<file path="config.mk">
export PLATFORM = ihp-sg13g2
export DESIGN_NAME = adder_pipe
export DESIGN_NICKNAME = d
export VERILOG_FILES = /design/src/rtl/adder_pipe.sv
export SDC_FILE = /design/constraint.sdc
export NUM_CORES = 1
export LEC_CHECK = 0
export ABC_CLOCK_PERIOD_IN_PS = 2900
export BUFFER_PORTS_ARGS = -buffer_cell sg13g2_buf_4
export CAP_MARGIN = 15
export CORE_MARGIN = 20
export CORE_UTILIZATION = 58
export CTS_CLUSTER_SIZE = 5
export DETAILED_ROUTE_END_ITERATION = 8
export PLACE_DENSITY_LB_ADDON = 0.08
export SLEW_MARGIN = 30
export SYNTH_ARGS = -nofsm -noshare
export SYNTH_HDL_FRONTEND = slang
export SYNTH_HIERARCHICAL = 1
export SYNTH_SLANG_ARGS = --single-unit
</file>
<file path="constraint.sdc">
create_clock -name clk -period 2.9 [get_ports clk]
set_clock_uncertainty 0.05 [all_clocks]
set_input_delay 0.29 -clock clk [delete_from_list [all_inputs] [get_ports clk]]
set_output_delay 0.29 -clock clk [all_outputs]
set_load 0.02 [all_outputs]
</file>
<file path="src/rtl/adder_pipe.sv">
// Pipelined WIDTH-bit adder/subtractor: one CHUNK-bit slice per stage, with the carry
// rippling through stage registers. Valid/ready handshake with a global stall.

module adder_pipe_chunk #(
  parameter int N = 4
) (
  input  logic [N-1:0] a,
  input  logic [N-1:0] b,
  input  logic         ci,
  output logic [N-1:0] s,
  output logic         co
);
  assign {co, s} = {1'b0, a} + {1'b0, b} + {{N{1'b0}}, ci};
endmodule

module adder_pipe #(
  parameter int WIDTH = 16,
  parameter int CHUNK = 4
) (
  input  logic             clk,
  input  logic             rst,
  input  logic             in_valid,
  output logic             in_ready,
  input  logic [WIDTH-1:0] a,
  input  logic [WIDTH-1:0] b,
  input  logic             ci,
  input  logic             sub,
  output logic             out_valid,
  input  logic             out_ready,
  output logic [WIDTH-1:0] r,
  output logic             co,
  output logic             ovf
);
  localparam int STAGES = WIDTH / CHUNK;

  logic             stall;
  logic             adv;
  logic             last_vld;
  logic [WIDTH-1:0] b_eff;
  logic             c_eff;

  always_comb begin
    b_eff = sub ? ~b : b;
    c_eff = sub ? ~ci : ci;
  end

  assign stall    = last_vld && !out_ready;
  assign adv      = !stall;
  assign in_ready = !stall && !rst;

  // Stage g owns bits [LO +: CHUNK]. w_q carries the finished low sums in place of the
  // consumed a bits, so its upper part is the still-pending a skew. The b skew shrinks
  // by one chunk per stage and disappears after the last one.
  for (genvar g = 0; g < STAGES; g++) begin : g_stage
    localparam int LO = g * CHUNK;
    localparam int BW = WIDTH - LO;

    logic             vld_i;
    logic             c_i;
    logic [WIDTH-1:0] w_i;
    logic [BW-1:0]    b_i;
    logic [CHUNK-1:0] sum;
    logic             cy;

    logic             vld_q, vld_d;
    logic             c_q, c_d;
    logic [WIDTH-1:0] w_q, w_d;

    if (g == 0) begin : g_in
      assign vld_i = in_valid && in_ready;
      assign w_i   = a;
      assign b_i   = b_eff;
      assign c_i   = c_eff;
    end else begin : g_in
      assign vld_i = g_stage[g-1].vld_q;
      assign w_i   = g_stage[g-1].w_q;
      assign b_i   = g_stage[g-1].g_skew.b_q;
      assign c_i   = g_stage[g-1].c_q;
    end

    adder_pipe_chunk #(.N(CHUNK)) u_chunk (
      .a  (w_i[LO +: CHUNK]),
      .b  (b_i[CHUNK-1:0]),
      .ci (c_i),
      .s  (sum),
      .co (cy)
    );

    always_comb begin
      vld_d = vld_q;
      c_d   = c_q;
      w_d   = w_q;
      if (adv) begin
        vld_d            = vld_i;
        c_d              = cy;
        w_d              = w_i;
        w_d[LO +: CHUNK] = sum;
      end
    end

    always_ff @(posedge clk or posedge rst) begin
      if (rst) begin
        vld_q <= 1'b0;
        c_q   <= 1'b0;
        w_q   <= '0;
      end else begin
        vld_q <= vld_d;
        c_q   <= c_d;
        w_q   <= w_d;
      end
    end

    if (g < STAGES - 1) begin : g_skew
      logic [BW-CHUNK-1:0] b_q, b_d;

      always_comb begin
        b_d = adv ? b_i[BW-1:CHUNK] : b_q;
      end

      always_ff @(posedge clk or posedge rst) begin
        if (rst) b_q <= '0;
        else     b_q <= b_d;
      end
    end else begin : g_last
      logic ovf_q, ovf_d;

      // The MSB chunk is added here, so both operand signs and the result sign meet.
      always_comb begin
        ovf_d = ovf_q;
        if (adv) ovf_d = (w_i[WIDTH-1] == b_i[BW-1]) && (sum[CHUNK-1] != w_i[WIDTH-1]);
      end

      always_ff @(posedge clk or posedge rst) begin
        if (rst) ovf_q <= 1'b0;
        else     ovf_q <= ovf_d;
      end
    end
  end

  assign last_vld  = g_stage[STAGES-1].vld_q;
  assign out_valid = last_vld;
  assign r         = g_stage[STAGES-1].w_q;
  assign co        = g_stage[STAGES-1].c_q;
  assign ovf       = g_stage[STAGES-1].g_last.ovf_q;
endmodule
</file>
* Yosys cells after proc, flatten, opt, wreduce, memory -nomap -nowiden
Index checks and enable logic that the tools add are counted.
** Word-level totals
- Register bits :: 97
- Bits in latches :: 0
- RAM bits :: 0
- Memory bits (read-only) :: 0
- Bits of input ports :: 38
- Output and inout port bits :: 20
- Word-level logic and storage cells :: 37
- Memories :: 0
** Operators by class
- $add $sub $neg :: 8
- Multipliers :: 0
- Divide/modulo/power cells :: 0
- Magnitude comparators :: 0
- Eq/ne operators :: 2
- Shifts and indexed selects :: 0
- Mux-type cells :: 2
- Bitwise operators :: 2
- Reduce and logical (&&, ||, !) cells :: 7
** Operators with widths (number)
- $add A4 B4 Y5 :: 4
- $add A5 B1 Y5 :: 4
- $mux W16 :: 1
- $not A16 Y16 :: 1
- $logic_and A1 B1 Y1 :: 4
- $logic_not A1 Y1 :: 3
- $eq A1 B1 Y1 :: 1
- $mux W1 :: 1
- $ne A1 B1 Y1 :: 1
- $not A1 Y1 :: 1

* Depth between registers and ports, before layout
Gate-level depths: netlist of the first run.
- Word-level depth :: 5
- Mapped depth :: 8
- Gate-level depth less buffers :: 6

* By module
Netlist of the first run, hierarchy kept.
** By module, submodules not included
- adder_pipe :: times used 1, cells each 247, area an instance 7261.2 sq um, sequential area each 4751.9 sq um
- adder_pipe_chunk :: times used 4, cells each 21, area an instance 243.1 sq um, sequential area each 0.0 sq um

* Least setup slack after synthesis of the first run
OpenSTA, ideal clock, no wires.
- Kind :: in2reg
- From :: in rst
- To :: reg g_stage[0].vld_q
- Setup time :: 137 ps
- Arrival time :: 2004 ps
- Data required time :: 2713 ps
- Path slack :: 710 ps
- Cell stages on the path :: 3
- Path buffers :: 0
- Path through :: inv_1 > nand2_1 > o21ai_1
** Between the ends
- Longest elaborated chain between the ends :: 3
** RTL lines
- start: declaration :: RTL line 21 : input logic rst,
- $logic_not A1 Y1 (no source line)
- $logic_and A1 B1 Y1 :: RTL line 49 : assign in_ready = !stall && !rst;
- $logic_and A1 B1 Y1 :: RTL line 70 : assign vld_i = in_valid && in_ready;
- end signal: assignment :: RTL line 107 : vld_q <= vld_d;
- end: declaration :: RTL line 65 : logic vld_q, vld_d;
Every way passes these cells.
A chain may end at the register's enable or synchronous reset.

* Worst setup path in the final report of the first run
- From :: reg g_stage[3].vld_q, in the netlist out_valid
- To :: reg g_stage[2].w_q[2]
** Between the ends
- Longest elaborated chain between the ends :: 1
** RTL lines
- start: declaration :: RTL line 65
- start signal: assignment :: RTL line 107
- $logic_and A1 B1 Y1 :: RTL line 47 : assign stall = last_vld && !out_ready;
- end signal: assignment :: RTL line 109 : w_q <= w_d;
- end: declaration :: RTL line 67 : logic [WIDTH-1:0] w_q, w_d;
Every way passes these cells.

==> results of run 1 <==
## power breakdown
| part | internal, mW | switching (mW) |
|---|---|---|
| clock | 0.432 | 0.329 |
| combinational | 0.784 | 0.474 |
| sequential | 2.59 | 0.258 |
## path summary, 6_finish.rpt
check / endpoint / slack (ns) / depth (start not counted)
max: g_stage[2].w_q[2]$_DFFE_PP0N_ / 1.42 / 6
min: g_stage[0].vld_q$_DFFE_PP0N_ / 0.08 / 3
max reg2reg: g_stage[2].w_q[2]$_DFFE_PP0N_ / 1.42 / 6
min reg2reg: g_stage[0].g_skew.b_q[7]$_DFFE_PP0N_ / 0.23 / 2
max in group asynchronous: g_stage[2].w_q[7]$_DFFE_PP0N_ / 1.89 / 5
min in group asynchronous: g_stage[0].vld_q$_DFFE_PP0N_ / 0.18 / 2
## metal layers
layer   up-vias  global-route usage [%]  wire [µm]
Metal5        -                       0          0
Metal2     1097                   14.34       5549
Metal1     1418                       -          -
Metal4        0                       0          5
Metal3        2                   10.45       5223
## worst max-delay path: stages, from the launching register on
cell,delay [ns]
dfrbpq_1,0.19
nor2b_2,0.20
buf_2,0.17
buf_2,0.11
buf_1,0.19
buf_1,0.24
mux2_1,0.21
## flip-flops by register name, summed over array words and instances (netlist names)
| register | cells |
|---|---|
| co | 1 |
| ovf | 1 |
| r | 16 |
| g_stage.w_q | 48 |
| g_stage.vld_q | 3 |
| g_stage.c_q | 3 |
| out_valid | 1 |
| g_stage.g_skew.b_q | 24 |
## cell type report
type | instances | area [µm²]
Sequential cell | 97 | 4752
Fill cell | 582 | 4119
Multi-Input combinational cell | 214 | 2988
Timing Repair Buffer | 92 | 1085
Clock buffer | 17 | 391.9
Clock inverter | 15 | 81.65
Inverter | 5 | 27.22
## per-stage QoR
step / cells / hold WS [ns] / setup WS, ns / instance area (µm²)
after floorplan: 331 / 0.2118 / 0.6709 / 8234
after global placement: 408 / 0.2204 / 1.369 / 8852
after detailed placement: 408 / 0.2262 / 1.321 / 8852
after CTS: 440 / 0.06362 / 1.413 / 9326
after global routing: 440 / 0.05150 / 1.304 / 9326
final: 440 / 0.07852 / 1.423 / 9326
## kinds of logic after synthesis
logic type	Yosys count
mux	83
simple gates	48
buf+inv	20
xor+xnor	49
flops	97
compound gates	34
## synthesized netlist by cell type
cell type	count
a21oi_1	8
a21oi_2	4
a22oi_1	4
buf_16	6
buf_4	2
buf_8	7
dfrbpq_1	97
inv_1	5
mux2_1	81
mux2_2	2
nand2_1	20
nor2_1	9
nor2_2	8
nor2b_2	1
nor3_2	4
o21ai_1	18
or2_1	6
xnor2_1	36
xor2_1	13
## cells in the final DEF (no fill, tap or decap), types with 4 or more instances in the layout
master	count
buf_8	16
a21oi_1	8
dfrbpq_1	97
nand2_1	20
or2_1	6
nor2_2	8
buf_4	58
a21oi_2	4
nor2_1	9
o21ai_1	18
xor2_1	13
nor3_2	4
buf_1	33
mux2_1	81
inv_1	20
a22oi_1	4
xnor2_1	36
==> flow_summary.json, run 1 <==
{
  "gr-usage-all-layers_pct": 6.094,
  "synth_seq_cells": 97,
  "yosysTopAreaCellShare_pct": 57.71,
  "grt_start_max_net_pins": 17,
  "violations": "fanout limit",
  "hold_viol": 0,
  "slew_headroom_pct": 91.38,
  "seq_area_frac_synth_pct": 57.71,
  "hp-class": "in2reg",
  "fin_util_pct": 69.37,
  "io_pins": 58,
  "drive_above_1_share_pct": 21.59,
  "min_period_ns": 1.477,
  "ys_warn_count": 7,
  "final_nets": 465,
  "finalMaxSlewViolations": 0,
  "clk_latency_ns": 0.34,
  "antenna_found_initial": 0,
  "grt_setup_unrepaired": "false",
  "synthesis.nets": 369,
  "total_leakage_power_nw": 329.0,
  "cts-htree-levels": 4,
  "tightest_slew_ns": 0.2162,
  "yosys.cell_types.count": 19,
  "gp_congestion": 0.5319,
  "status": "finished, violations left",
  "cts_setup_buffers": 0,
  "startpoint": "out_valid$_DFFE_PP0N_",
  "ir_drop_mv": 5.615,
  "synth_compound_area_share_pct": 4.097,
  "area_growth_pct": 13.27,
  "yosys.area.top_type": "dfrbpq_1",
  "drv_fanout": 1,
  "worstReg2RegStart": "out_valid$_DFFE_PP0N_",
  "crit_arrival_ns": 1.65,
  "n_antenna_cell": 0,
  "synthSimpleGateAreaFrac_pct": 5.223,
  "synthCells": 331,
  "hp-start": "in_valid",
  "cts_buffers": 17,
  "drc": 0,
  "power_density_nw_per_um2": 521.7,
  "syn_area_um2": 8234,
  "cts_buffer_depth": 2,
  "rows": 30,
  "via_count": 2517,
  "grt-ovfl-total": 0,
  "cp.required_ns": 3.07,
  "routed_wl_mm": 10.78,
  "synthTopCellsByArea": "dfrbpq_1 (58%), mux2_1 (18%), xnor2_1 (6.3%)",
  "die_h_um": 159.1,
  "vias_per_cell": 5.720,
  "die_w_um": 159.1,
  "grt_pass1_vias": 2775,
  "synth_comb_area_leader": "multiplexers",
  "muxShareOfSynthArea_pct": 18.33,
  "power.total_mw": 4.866,
  "synth.avg_cell_area_um2": 24.88,
  "cts_hold_buffers": 0,
  "timing.final.crit_share_pct": 50.94,
  "dr.pass1.iters": 4,
  "coreArea_um2": 13440,
  "critPathMaxFanout": 8,
  "cts.sinks": 97,
  "fin_tns_setup_ns": 0,
  "fmax_mhz": 677.0,
  "wl_per_cell_um": 24.49,
  "dp_hpwl_mm": 8.445,
  "cap_violations": 0,
  "clkTransAtPathRegs_ns": 0.04,
  "start_util_pct": 61.24,
  "critical_path_class": "reg2reg",
  "grt_pass1_wl_mm": 17.58,
  "tapCellCount": 0,
  "cp-start-kind": "flip-flop",
  "io_buffers": 57,
  "drtIter0Drc": 84,
  "cts_resized": 0,
  "end_kind": "flip-flop",
  "setup_viol": 0,
  "die_area_um2": 25330,
  "clockRootBuffer": "buf_4",
  "synth-xor-area-share_pct": 8.638,
  "cts_tree": "built",
  "postRouteAntennaNets": 0
}
(Power assumes the default switching activity.)
==> inputs of run 2 (changes only) <==
--- a/config.mk
+++ b/config.mk
@@ -5,11 +5,11 @@
 export SDC_FILE = /design/constraint.sdc
 export NUM_CORES = 1
 export LEC_CHECK = 0
-export ABC_CLOCK_PERIOD_IN_PS = 2900
+export ABC_CLOCK_PERIOD_IN_PS = 1200
 export BUFFER_PORTS_ARGS = -buffer_cell sg13g2_buf_4
 export CAP_MARGIN = 15
 export CORE_MARGIN = 20
-export CORE_UTILIZATION = 58
+export CORE_UTILIZATION = 52
 export CTS_CLUSTER_SIZE = 5
 export DETAILED_ROUTE_END_ITERATION = 8
 export PLACE_DENSITY_LB_ADDON = 0.08
==> constraint.sdc (replaced) <==
create_clock -name clk -period 1.2 [get_ports clk]
set_clock_uncertainty 0.05 [all_clocks]
set_input_delay 0.12 -clock clk [delete_from_list [all_inputs] [get_ports clk]]
set_output_delay 0.12 -clock clk [all_outputs]
set_load 0.02 [all_outputs]
==> run 2 against run 1 <==
Effect of this change: the flow still finishes with violations (fanout limit); cell count up 7.7%; first-iteration DRC count up 32%; via count increased by 5.1%.
==> flow_summary.json, run 2 (synthesis results as in run 1) <==
{
  "status": "finished, violations left",
  "violations": "fanout limit",
  "die_h_um": 165.8,
  "slowest_stage": "dfrbpq_2",
  "rows": 32,
  "grt_pass1_wl_mm": 18.27,
  "numPlacedInstances": 414,
  "cap_violations": 0,
  "design_area_um2": 9916,
  "seqCellArea_um2": 4754,
  "clk_latency_ns": 0.34,
  "power_density_nw_per_um2": 1207,
  "drtIter0Drc": 111,
  "critical_path_class": "reg2out",
  "dp_hpwl_mm": 8.381,
  "wl_metal3_mm": 5.263,
  "end_kind": "output pin",
  "largest_reg_flops": 48,
  "crit_arrival_ns": 0.97,
  "slowest_delay_ns": 0.19,
  "drive_above_1_share_pct": 23.84,
  "timing.final.crit_share_pct": 94.76,
  "drv_fanout": 1,
  "drc": 0,
  "wl_per_cell_um": 23.65,
  "cp.required_ns": 1.03,
  "die_w_um": 165.8,
  "gp_congestion": 0.5172,
  "hold_ws_ns": 0.01622,
  "cp_top_family": "buffers and inverters",
  "placed_area_um2": 8985,
  "tapCellCount": 0,
  "via_count": 2645,
  "regMostFlops": "g_stage.w_q",
  "die_area_um2": 27500,
  "fillers": 714,
  "multi_input_area_um2": 2992,
  "wl_metal2_mm": 5.864,
  "postRouteAntennaNets": 0,
  "grt_pass1_vias": 2964,
  "fmax_mhz": 879.4,
  "final_common_cell": "dfrbpq_1",
  "top_layer_used": "Metal4",
  "grt-ovfl-total": 0,
  "cts_tree": "built",
  "finalMaxSlewViolations": 0,
  "worst_slack_ns": 0.06286,
  "io_buffers": 57,
  "final_cell_mix": "dfrbpq_1 (96), mux2_1 (81), buf_4 (59), xnor2_1 (36), buf_1 (27)",
  "hold_viol": 0,
  "hp-class": "in2reg",
  "power.total_mw": 11.97,
  "io_pins": 58,
  "setup_viol": 0,
  "post-place-ws_ns": 0.02998,
  "wl_metal4_um": 80,
  "n_antenna_cell": 0,
  "final_nets": 499,
  "grt_start_max_net_pins": 17,
  "fin_tns_setup_ns": 0,
  "gr-usage-all-layers_pct": 5.765,
  "vias_per_cell": 5.580,
  "slew_headroom_pct": 90.06,
  "clockRootBuffer": "buf_4",
  "cts_buffers": 17,
  "min_period_ns": 1.137,
  "total_leakage_power_nw": 405.3,
  "cts_buffer_depth": 2,
  "dr.pass1.iters": 4,
  "cts-htree-levels": 4,
  "cpMostUsedCell": "buf_4",
  "clkTransAtPathRegs_ns": 0.04,
  "start_util_pct": 54.33,
  "routed_wl_mm": 11.21,
  "ir_drop_mv": 21.41,
  "path_buf_inv": 3,
  "tightest_slew_ns": 0.2493,
  "fin_cells": 474,
  "grt_setup_unrepaired": "false",
  "antenna_found_initial": 0,
  "area_growth_pct": 20.43,
  "cts.sinks": 97,
  "cp-start-kind": "flip-flop",
  "critPathMaxFanout": 7,
  "path_cells": "nor2b_2 -> buf_8 -> buf_4 -> nor2_2 -> buf_4",
  "coreArea_um2": 15150,
  "fin_util_pct": 65.43
}
-- run 2: where the power goes --
group	switching, mW	internal [mW]
Clock	0.811	1.04
Combinational	1.20	2.05
Sequential	0.607	6.26
Total	2.62	9.35
-- run 2: layout make-up --
type,instances,area share (%)
inverter,5,0.3294
sequential,97,47.94
clock buffer,17,3.952
multi-input combinational,214,30.17
clock inverter,15,0.8234
timing repair buffer,126,16.78
-- run 2: final timing paths --
path,cells after the start,to,startpoint,slack [ns]
max,5,in_ready,out_valid$_DFFE_PP0N_,0.06
min,3,g_stage[0].w_q[0]$_DFFE_PP0N_,a[0],0.02
max reg2reg,6,ovf$_DFFE_PP0N_,g_stage[2].c_q$_DFFE_PP0N_,0.07
min reg2reg,2,g_stage[0].g_skew.b_q[6]$_DFFE_PP0N_,g_stage[0].g_skew.b_q[6]$_DFFE_PP0N_,0.23
max in group asynchronous,4,g_stage[2].w_q[2]$_DFFE_PP0N_,rst,0.70
min in group asynchronous,3,g_stage[2].g_skew.b_q[1]$_DFFE_PP0N_,rst,0.04
-- run 2: timing repair --
item / in CTS / in global routing
setup buffers: 1 / 2
gates resized for setup: 3 / 3
setup endpoints to repair: 1 / 3
hold endpoints to repair: 25 / 0
hold buffers: 25 / 0
pin swaps: 0 / 1
-- run 2: layer usage --
metal | up-vias | track usage [%]
Metal1 | 1475 | -
Metal2 | 1156 | 13.72
Metal3 | 14 | 9.769
Metal4 | 0 | 0
Metal5 | - | 0
-- run 2: worst reg2reg max path, stage by stage, from the launching register on --
cell      delay [ns]
dfrbpq_1        0.23
a21oi_2         0.09
nor3_2          0.10
o21ai_1         0.14
xnor2_1         0.13
mux2_1          0.19
o21ai_1         0.08
